[src/rtl/fft_bfly_sched.sv]
// fft_bfly_sched: sequences in-place radix-2 DIT FFT stages through one shared butterfly.
// Issues read pairs and twiddle indices, and replays the pair as the write-back after the pipeline latency.
module fft_bfly_sched #(
  parameter int LOGN   = 3,
  parameter int RD_LAT = 1,
  parameter int BF_LAT = 1
) (
  input  logic            clk,
  input  logic            rst_n,
  input  logic            start,
  input  logic            en,
  output logic            busy,
  output logic            done,
  output logic [LOGN-1:0] stage,
  output logic            rd_en,
  output logic [LOGN-1:0] rd_addr_a,
  output logic [LOGN-1:0] rd_addr_b,
  output logic [LOGN-2:0] tw_addr,
  output logic            bf_ce,
  output logic            wr_en,
  output logic [LOGN-1:0] wr_addr_a,
  output logic [LOGN-1:0] wr_addr_b
);

  localparam int HALF = 1 << (LOGN - 1);
  localparam int DLY  = RD_LAT + BF_LAT;
  localparam int DW   = $clog2(DLY + 1);
  localparam int TWW  = LOGN - 1;

  typedef enum logic [1:0] {IDLE, ISSUE, DRAIN, DONE} state_t;

  state_t          state_reg, state_next;
  logic [LOGN-1:0] s_reg, s_next;
  logic [LOGN-1:0] k_reg, k_next;
  logic [DW-1:0]   dcnt_reg, dcnt_next;

  logic [LOGN-1:0] ra_reg, rb_reg;
  logic [TWW-1:0]  tw_reg;

  logic            vld_pipe [DLY];
  logic [LOGN-1:0] pa_pipe  [DLY];
  logic [LOGN-1:0] pb_pipe  [DLY];

  function automatic logic [LOGN-1:0] addr_a_f(input logic [LOGN-1:0] s, input logic [LOGN-1:0] k);
    int si, ki, span;
    si   = int'(s);
    ki   = int'(k);
    span = 1 << si;
    return LOGN'(((ki >> si) << (si + 1)) | (ki & (span - 1)));
  endfunction

  function automatic logic [LOGN-1:0] addr_b_f(input logic [LOGN-1:0] s, input logic [LOGN-1:0] k);
    return LOGN'(int'(addr_a_f(s, k)) + (1 << int'(s)));
  endfunction

  function automatic logic [TWW-1:0] tw_f(input logic [LOGN-1:0] s, input logic [LOGN-1:0] k);
    int si, ki;
    si = int'(s);
    ki = int'(k);
    return TWW'((ki & ((1 << si) - 1)) << (LOGN - 1 - si));
  endfunction

  // State and counters only advance on en; en=0 freezes the whole schedule.
  always_ff @(posedge clk or negedge rst_n) begin
    if (!rst_n) begin
      state_reg <= IDLE;
      s_reg     <= '0;
      k_reg     <= '0;
      dcnt_reg  <= '0;
    end else if (en) begin
      state_reg <= state_next;
      s_reg     <= s_next;
      k_reg     <= k_next;
      dcnt_reg  <= dcnt_next;
    end
  end

  always_comb begin
    state_next = state_reg;
    s_next     = s_reg;
    k_next     = k_reg;
    dcnt_next  = dcnt_reg;
    case (state_reg)
      IDLE: begin
        if (start) begin
          state_next = ISSUE;
          s_next     = '0;
          k_next     = '0;
        end
      end
      ISSUE: begin
        if (k_reg == LOGN'(HALF - 1)) begin
          state_next = DRAIN;
          dcnt_next  = DW'(DLY);
        end else begin
          k_next = k_reg + LOGN'(1);
        end
      end
      DRAIN: begin
        // The gap lets the last write of stage s land before stage s+1 reads it.
        if (dcnt_reg == DW'(1)) begin
          if (int'(s_reg) < LOGN - 1) begin
            state_next = ISSUE;
            s_next     = s_reg + LOGN'(1);
            k_next     = '0;
          end else begin
            state_next = DONE;
          end
        end else begin
          dcnt_next = dcnt_reg - DW'(1);
        end
      end
      DONE:    state_next = IDLE;
      default: state_next = IDLE;
    endcase
  end

  // Addresses are registered for the butterfly about to be issued, then held.
  always_ff @(posedge clk or negedge rst_n) begin
    if (!rst_n) begin
      ra_reg <= '0;
      rb_reg <= '0;
      tw_reg <= '0;
    end else if (en && state_next == ISSUE) begin
      ra_reg <= addr_a_f(s_next, k_next);
      rb_reg <= addr_b_f(s_next, k_next);
      tw_reg <= tw_f(s_next, k_next);
    end
  end

  always_ff @(posedge clk or negedge rst_n) begin
    if (!rst_n) begin
      for (int i = 0; i < DLY; i++) begin
        vld_pipe[i] <= 1'b0;
        pa_pipe[i]  <= '0;
        pb_pipe[i]  <= '0;
      end
    end else if (en) begin
      vld_pipe[0] <= (state_reg == ISSUE);
      pa_pipe[0]  <= ra_reg;
      pb_pipe[0]  <= rb_reg;
      for (int i = 1; i < DLY; i++) begin
        vld_pipe[i] <= vld_pipe[i-1];
        pa_pipe[i]  <= pa_pipe[i-1];
        pb_pipe[i]  <= pb_pipe[i-1];
      end
    end
  end

  always_comb begin
    busy      = (state_reg == ISSUE) || (state_reg == DRAIN);
    done      = (state_reg == DONE);
    stage     = s_reg;
    rd_en     = (state_reg == ISSUE) && en;
    rd_addr_a = ra_reg;
    rd_addr_b = rb_reg;
    tw_addr   = tw_reg;
    bf_ce     = vld_pipe[RD_LAT-1] && en;
    wr_en     = vld_pipe[DLY-1] && en;
    wr_addr_a = pa_pipe[DLY-1];
    wr_addr_b = pb_pipe[DLY-1];
  end

endmodule

[config.mk]
export PLATFORM = asap7
export DESIGN_NAME = fft_bfly_sched
export DESIGN_NICKNAME = d
export VERILOG_FILES = /design/src/rtl/fft_bfly_sched.sv
export SDC_FILE = /design/constraint.sdc
export NUM_CORES = 1
export LEC_CHECK = 0
export BUFFER_PORTS_ARGS = -buffer_cell BUFx4_ASAP7_75t_R
export CORE_MARGIN = 1.5
export CORE_UTILIZATION = 32
export CORNER = BC
export CTS_CLUSTER_SIZE = 20
export DETAILED_ROUTE_END_ITERATION = 16
export HOLD_SLACK_MARGIN = 2.0
export SKIP_LAST_GASP = 1
export SYNTH_ARGS = -nofsm -noshare
export SYNTH_HDL_FRONTEND = slang
export SYNTH_SLANG_ARGS = --single-unit
[constraint.sdc]
# times in ps, capacitances in fF
create_clock -name clk -period 240 [get_ports clk]
set_clock_uncertainty 5 [all_clocks]
set_input_delay 12 -clock clk [delete_from_list [all_inputs] [get_ports clk]]
set_output_delay 12 -clock clk [all_outputs]
set_load 1 [all_outputs]
==> results of run 1 <==
logic make-up after synthesis:
kind of cell              count (synthesis)  synth area share
AOI/OAI and AO/OA                        48             0.206
buffers and inverters                    42            0.0951
xor gates and xnor gates                  1           0.00611
other                                     1           0.00167
DFF                                      32             0.462
and+or+nand+nor                          60             0.229
layout by cell type (no fill, tap or decap), drive strengths merged, types with 4 or more instances in the layout:
master and n:
DFFASRHQN 32, AND2 7, AO32 5, AO21 7
AND3 6, OR2 4, OR3 7, BUF 41
OA21 21, AND4 4, NAND2 21, TIEHI 32
INV 31
stage by stage:
step | cell area [um^2] | setup slack [ps]
3_5_place_dp | 31.5 | 25.3
2_1_floorplan | 27.6 | 33.0
4_1_cts | 32.5 | 20.5
5_1_grt | 32.5 | 14.3
3_3_place_gp | 31.5 | 27.3
6_report | 32.5 | 19.4
worst max-delay path: cells and delay by family, from the launching register on:
family	cells	cell delay, ps
and+or+nand+nor	2	76
DFF	1	63
AOI/OAI and AO/OA	3	60
buffers and inverters	1	10
cell usage after synthesis:
| library cell | n |
|---|---|
| AND3x2 | 1 |
| NAND3x1 | 3 |
| NOR2x1 | 3 |
| OAI21x1 | 2 |
| INVx2 | 2 |
| OR3x2 | 1 |
| AOI211x1 | 1 |
| AND4x2 | 3 |
| OAI22x1 | 2 |
| AO32x1 | 3 |
| OA21x2 | 21 |
| AND4x1 | 1 |
| AOI22x1 | 1 |
| NOR3x1 | 1 |
| OR4x2 | 2 |
| AND2x4 | 1 |
| AO32x2 | 2 |
| OR2x2 | 4 |
| OA22x2 | 1 |
| AOI21x1 | 2 |
| BUFx6f | 3 |
| TIEHIx1 | 1 |
| AO21x1 | 6 |
| AND2x2 | 6 |
| AO21x2 | 1 |
| AO221x1 | 3 |
| OR4x1 | 1 |
| BUFx2 | 10 |
| AND3x4 | 1 |
| INVx1 | 26 |
| OR5x1 | 1 |
| OR3x1 | 6 |
| DFFASRHQNx1 | 32 |
| AND3x1 | 4 |
| XOR2x2 | 1 |
| NAND2x2 | 1 |
| OA211x2 | 3 |
| NAND2x1 | 20 |
| INVx3 | 1 |
metal layers:
| layer | vias up | wire length [um] | track usage |
|---|---|---|---|
| M5 | 0 | 11 | 0.0114 |
| M1 | 702 | - | - |
| M4 | 22 | 32 | 0.0162 |
| M2 | 1043 | 204 | 0.0979 |
| M3 | 80 | 238 | 0.0824 |
| M7 | - | 0 | 0 |
| M6 | 0 | 0 | 0 |
worst min-delay path by stage:
stage                     startpoint          end  slack, ps  depth (start not counted)
after global placement         rst_n     stage[2]         19                          1
after floorplan                rst_n  dcnt_reg[0]        -10                          0
after detailed placement       rst_n     stage[2]         19                          1
after global routing              en     k_reg[2]          7                          3
final                             en     k_reg[2]          7                          3
after CTS                         en     k_reg[2]          5                          3
report_power, final:
| part | total, W | internal [W] | switching (W) |
|---|---|---|---|
| registers | 0.000342 | 0.000289 | 0.0000537 |
| clock network | 0.000138 | 0.0000611 | 0.0000770 |
| logic | 0.000529 | 0.000286 | 0.000243 |
| total | 0.00101 | 0.000636 | 0.000374 |
layout make-up:
class	count	area share
Multi-Input combinational cell	109	0.356
Clock inverter	2	0.00494
Inverter	29	0.0408
Tie cell	32	0.0431
Timing Repair Buffer	35	0.104
Tap cell	66	0.0592
Clock buffer	6	0.0184
Sequential cell	32	0.373
what timing repair did:
action | in CTS | in global routing
gates resized for setup | 0 | 0
hold buffers | 3 | 0
endpoints found under the hold margin | 33 | 0
==> flow_summary.ini, run 1 <==
[final_layout]
seq_area_um2 = 12.1
drive_gt1_frac = 0.388
antenna_cells = 0
fin_util = 0.404
areaGrowthSynthToFinish_pct = 23.8
final_cells = 311
nets = 248
multiInputGateArea_um2 = 11.6
fill_cells = 452

[worst_setup_path]
max_stage_delay_ps = 63
worstSetupPathType = reg2reg
regToRegStartpoint = state_reg[1]
ff2ff_path_depth = 6
crit_chain = INVx3, AND4x2, AOI211x1, OR3x1, AO221x1, OA21x2
slowest_stage = DFFASRHQNx1
crit_path_start_kind = register
worstSetupStartpoint = state_reg[1]
cp_max_fo = 8
crit_path_end_kind = register
critPathRequiredTime_ps = 270
r2r_end = rd_addr_a[1]
ff2ff_setup_slack_ps = 19
cp.arrival_ps = 251
cp-endpoint = rd_addr_a[1]

[global_route]
grt_pass1_vias = 1648
grt_max_degree = 33
grt_usage = 0.0427
grt_first_pass_wirelength_um = 825
grt_overflow = 0

[floorplanning]
ios = 26
die_area_um2 = 145
initial_core_util = 0.326
num_rows = 33
core-area_um2 = 80.4
die_h_um = 12.1
die_w_um = 12.1

[synth]
syn_area_per_cell_um2 = 0.143
synth_area_leaders = DFFASRHQNx1 46%, OA21x2 8.2%, NAND2x1 6.7%
synth_top_area_share = 0.462
ys_seq_elements = 32
synth_cell_type_count = 39
ys_seq_area_frac = 0.462
synth.cell_area_um2 = 26.2
synth_cells = 184
yosys_warnings = 1
yosysTopAreaCell = DFFASRHQNx1

[timing]
maxSlewViolCount = 0
min_period_ps = 221
timing.slew.headroom = 0.648
rsz0062_at_grt = false
tightestPinTransition_ps = 113
final_hold_viol_count = 0
max_freq_ghz = 4.53
setup_viol = 0
timing.final.crit_share = 0.919
fin_tns_setup_ps = 0
hold_ws_ps = 6.78

[detailed_routing]
drc = 0
drt_wl_total_um = 486
num_vias = 1847
vias_per_cell = 5.94
drtIter0Drc = 52
drtAntennaViolNets = 0
wl_per_cell_um = 1.56
dr.pass1.iters = 3

[flow_run]
drv_cap = 0

[clock_network]
cts_tree = done
cts_setup_buffers = 0
clk_latency_ps = 40
htree_levels = 2
clk_pin_slew_ps = 24
cts.root.buffer_cell = BUFx2
cts.sinks = 32
cts_buffers = 5
clock_path_buffers = 2

[power_and_ir_drop]
powerDensity_nw_per_um2 = 31100
p_leak_nw = 16.9
p_total_w = 0.00101
peakVddDrop_uv = 5540

[status]
status = finished, final reports clean

[placed_design]
gp_congestion = 0.498
io_buffers = 25
hpwl_um = 360
dp.cells = 300

[worst_hold_path]
worstHoldPathType = in2reg
No activity file was read; power rests on OpenSTA's default activity.
==> inputs of run 2 (changes only) <==
--- a/config.mk
+++ b/config.mk
@@ -5,7 +5,7 @@
 export SDC_FILE = /design/constraint.sdc
 export NUM_CORES = 1
 export LEC_CHECK = 0
-export BUFFER_PORTS_ARGS = -buffer_cell BUFx4_ASAP7_75t_R
+export BUFFER_PORTS_ARGS = -buffer_cell BUFx3_ASAP7_75t_R
 export CORE_MARGIN = 1.5
 export CORE_UTILIZATION = 32
 export CORNER = BC
==> flow_summary.ini, run 2 (synthesis gave the netlist of run 1 again) <==
[worst_setup_path]
worstSetupPathType = reg2reg
critPathRequiredTime_ps = 270
crit_path_end_kind = register
worstSetupStartpoint = state_reg[1]
cp.arrival_ps = 251
cp_max_fo = 8
crit_path_start_kind = register
regToRegStartpoint = state_reg[1]

[floorplanning]
ios = 26
num_rows = 33
core-area_um2 = 80.4
die_area_um2 = 145
die_h_um = 12.1
die_w_um = 12.1
initial_core_util = 0.326

[detailed_routing]
drtAntennaViolNets = 0
wl_m4_um = 40
wl_per_cell_um = 1.56
drtIter0Drc = 38
num_vias = 1800
dr.pass1.iters = 3
drc = 0
vias_per_cell = 5.79
wl_m3_um = 236
drt_wl_total_um = 485
wl_m2_um = 198

[timing]
min_period_ps = 221
rsz0062_at_grt = false
timing.slew.headroom = 0.671
final_hold_viol_count = 0
timing.final.crit_share = 0.921
tightestPinTransition_ps = 105
maxSlewViolCount = 0
max_freq_ghz = 4.52
fin_tns_setup_ps = 0
setup_viol = 0
layout_setup_ws_ps = 19.0

[power_and_ir_drop]
p_leak_nw = 16.6
peakVddDrop_uv = 5530
powerDensity_nw_per_um2 = 31000

[placed_design]
pre_cts_slack_ps = 24.9
hpwl_um = 364
gp_congestion = 0.497
io_buffers = 25
placed_area_um2 = 31.1

[clock_network]
cts_setup_buffers = 0
cts_buffers = 5
cts_hold_buf = 3
clk_pin_slew_ps = 25
cts_resized = 0
htree_levels = 2
cts_tree = done
clock_path_buffers = 2
cts.root.buffer_cell = BUFx2
clk_latency_ps = 38
cts.sinks = 32

[global_route]
grt_busiest_layer = M2
grt_usage = 0.0421
grt_overflow = 0
grt_max_degree = 33
gr-usage-m4 = 0.0168
grt_pass1_vias = 1706
grtUsagem2 = 0.0922
grt_first_pass_wirelength_um = 799
m3_usage = 0.0845

[final_layout]
final_cell_mix = 32 x DFFASRHQNx1, 32 x TIEHIx1, 32 x BUFx3, 26 x INVx1, 21 x OA21x2
areaGrowthSynthToFinish_pct = 22.5
fill_cells = 443
drive_gt1_frac = 0.388
antenna_cells = 0
fin_area_um2 = 32.1
nets = 248
fin_util = 0.400

[worst_hold_path]
hp-start = en
worstHoldPathType = in2reg

[flow_run]
drv_cap = 0

[status]
status = finished, final reports clean
run 2: changes by cell type in the layout (fill, tap and decap cells not counted):
cell and delta:
BUFx4 -25, BUFx3 +25
run 2: worst paths after layout:
path	end	slack, ps	cells past startpoint
max	rd_addr_a[1]	19	6
min	wr_addr_a[0]	3	4
max reg2reg	rd_addr_a[1]	19	6
min reg2reg	tw_addr[0]	34	1
max in group asynchronous	pa_pipe[5]	202	3
min in group asynchronous	stage[2]	4	3
run 2: critical path, cell delays in order, from the launching register on:
cell         delay (ps)
DFFASRHQNx1          64
INVx3                10
AND4x2               33
AOI211x1             18
OR3x1                43
AO221x1              28
OA21x2               13
run 2: through the flow:
| stage | hold slack (ps) | instances | power (W) |
|---|---|---|---|
| floorplan | -9.90 | 215 | 0.000765 |
| global placement | 17.7 | 300 | 0.000864 |
| detailed placement | 18.4 | 300 | 0.000865 |
| CTS | 2.14 | 311 | 0.00100 |
| global route | 2.66 | 311 | 0.00103 |
| finish | 2.61 | 311 | 0.000995 |
run 2: cell type report:
| class | count | area (um^2) | share of cell area |
|---|---|---|---|
| Multi-Input combinational cell | 109 | 11.6 | 0.360 |
| Tie cell | 32 | 1.40 | 0.0436 |
| Inverter | 29 | 1.33 | 0.0413 |
| Clock buffer | 6 | 0.598 | 0.0186 |
| Timing Repair Buffer | 35 | 3.02 | 0.0940 |
| Sequential cell | 32 | 12.1 | 0.378 |
| Clock inverter | 2 | 0.160 | 0.00499 |
| Tap cell | 66 | 1.92 | 0.0599 |
run 2: power by group:
group	leakage, nW	internal, W	total (W)	switching [W]
Sequential	3.81	0.000289	0.000344	0.0000550
Clock	0.560	0.0000611	0.000138	0.0000764
Combinational	12.2	0.000270	0.000514	0.000244
run 2: per-layer routing:
metal	vias up	share of wire
M7	-	0
M4	20	0.082
M1	702	-
M6	0	0
M2	984	0.41
M3	94	0.49
M5	0	0.021
==> inputs of run 3 (changes only) <==
--- a/config.mk
+++ b/config.mk
@@ -7,11 +7,12 @@
 export LEC_CHECK = 0
 export BUFFER_PORTS_ARGS = -buffer_cell BUFx3_ASAP7_75t_R
 export CORE_MARGIN = 1.5
-export CORE_UTILIZATION = 32
+export CORE_UTILIZATION = 54
 export CORNER = BC
 export CTS_CLUSTER_SIZE = 20
 export DETAILED_ROUTE_END_ITERATION = 16
 export HOLD_SLACK_MARGIN = 2.0
+export PLACE_DENSITY = 0.77
 export SKIP_LAST_GASP = 1
 export SYNTH_ARGS = -nofsm -noshare
 export SYNTH_HDL_FRONTEND = slang
==> flow_summary.ini, run 3 (synthesis gave the netlist of run 1 again) <==
[final_layout]
areaGrowthSynthToFinish_pct = 20.3
drive_gt1_frac = 0.385
fill_cells = 259
fin_util = 0.677
nets = 247
final_cells = 294
antenna_cells = 0
final_cell_mix = 32 x DFFASRHQNx1, 32 x TIEHIx1, 30 x BUFx3, 26 x INVx1, 21 x OA21x2

[worst_setup_path]
ff2ff_setup_slack_ps = 14
r2r_end = rd_addr_a[1]
cp_top_family = simple AND/OR/NAND/NOR gates
max_stage_delay_ps = 69
worstSetupPathType = reg2reg
ff2ff_path_depth = 6
crit_path_end_kind = register
crit_path_start_kind = register
path_buf_inv = 1
regToRegStartpoint = state_reg[1]
crit_chain = INVx3, AND4x2, AOI211x1, OR3x1, AO221x1, OA21x2
cp.arrival_ps = 256
slowest_stage = DFFASRHQNx1
cp_max_fo = 8
critPathRequiredTime_ps = 270

[timing]
hold_ws_ps = -0.658
final_hold_viol_count = 3
setup_viol = 0
timing.final.crit_share = 0.941
fin_tns_setup_ps = 0
min_period_ps = 226
max_freq_ghz = 4.43
maxSlewViolCount = 0
layout_setup_ws_ps = 14.1
timing.slew.headroom = 0.632
tightestPinTransition_ps = 118
rsz0062_at_grt = false

[floorplanning]
core-area_um2 = 46.7
num_rows = 25
die_w_um = 9.97
initial_core_util = 0.562
ios = 26
die_area_um2 = 99.4
die_h_um = 9.97

[detailed_routing]
drt_wl_total_um = 456
num_vias = 1845
drc = 0
vias_per_cell = 6.28
drtAntennaViolNets = 0
dr.pass1.iters = 3
drtIter0Drc = 32
wl_per_cell_um = 1.55

[global_route]
grt_busiest_layer = M2
grt_first_pass_wirelength_um = 749
grt_overflow = 0
grt_usage = 0.0579
grtUsagem2 = 0.129
grt_max_degree = 33
gr-usage-m4 = 0.0249
grt_pass1_vias = 1667
m3_usage = 0.114

[power_and_ir_drop]
peakVddDrop_uv = 6390
pwr-share-seq = 0.349
p_switching_w = 0.000371
clock_power_share = 0.128
powerDensity_nw_per_um2 = 31300
swShare = 0.376
p_int_w = 0.000616
p_comb_frac = 0.523
p_leak_nw = 16.4

[clock_network]
cts_setup_buffers = 0
cts.root.buffer_cell = BUFx2
cts_buffers = 5
cts.sinks = 32
clock_path_buffers = 2
htree_levels = 2
cts_resized = 0
clk_pin_slew_ps = 23
clk_latency_ps = 38
cts_hold_buf = 3
cts_tree = done

[status]
status = complete, but fails checks
violations = negative hold slack

[flow_run]
drv_cap = 0

[placed_design]
hpwl_um = 327
io_buffers = 25
pre_cts_slack_ps = 20.3
gp_congestion = 0.508
dp.cells = 283

[worst_hold_path]
worstHoldPathType = in2async
run 3: cell count changes in the layout (fill, tap and decap cells not counted):
| cell | change |
|---|---|
| BUFx12 | -1 |
| BUFx2 | +1 |
| BUFx3 | -2 |
| BUFx6f | +1 |
| BUFx8 | +1 |
| INVx3 | -1 |
run 3: worst max-delay path by stage:
stage                              end    startpoint  cells past startpoint
final                     rd_addr_a[1]  state_reg[1]                      6
after global routing      rd_addr_a[1]  state_reg[1]                      6
after CTS                 rd_addr_a[1]  state_reg[1]                      6
after detailed placement  rd_addr_a[1]  state_reg[1]                      6
after global placement    rd_addr_a[1]  state_reg[1]                      6
after floorplan           rd_addr_a[2]      stage[2]                      6
run 3: cell type report:
class,count,area (um^2),area share
multi-input cells,109,11.6,0.366
well taps,50,1.46,0.0462
flip-flops and latches,32,12.1,0.384
clock buffers,7,0.612,0.0194
inverters,29,1.33,0.0420
tie cells,32,1.40,0.0443
clock inverters,1,0.0875,0.00277
repair buffers,34,2.99,0.0947
run 3: routing by layer:
| layer | share of wire | wire length, um | up-vias |
|---|---|---|---|
| M4 | 0.096 | 44 | 21 |
| M2 | 0.40 | 183 | 1004 |
| M5 | 0.022 | 10 | 0 |
| M7 | 0 | 0 | - |
| M1 | - | - | 700 |
| M6 | 0 | 0 | 0 |
| M3 | 0.48 | 218 | 120 |
run 3: power groups by stage:
stage	registers (W)	logic [W]	clock network (W)
6_report	0.000345	0.000516	0.000126
5_1_grt	0.000349	0.000539	0.000135
4_1_cts	0.000345	0.000517	0.000128
3_5_place_dp	0.000351	0.000513	0
3_3_place_gp	0.000350	0.000514	0
2_1_floorplan	0.000343	0.000422	0
run 3: worst register-to-register path: stages, from the launching register on:
cell and delay [ps]:
DFFASRHQNx1 69, INVx3 11, AND4x2 34, AOI211x1 19, OR3x1 43, AO221x1 30, OA21x2 13
run 3: stage by stage:
stage	instance area [um^2]	total power (W)
final	31.6	0.000987
after floorplan	27.6	0.000765
after global routing	31.6	0.00102
after CTS	31.6	0.000989
after detailed placement	30.6	0.000865
after global placement	30.6	0.000864
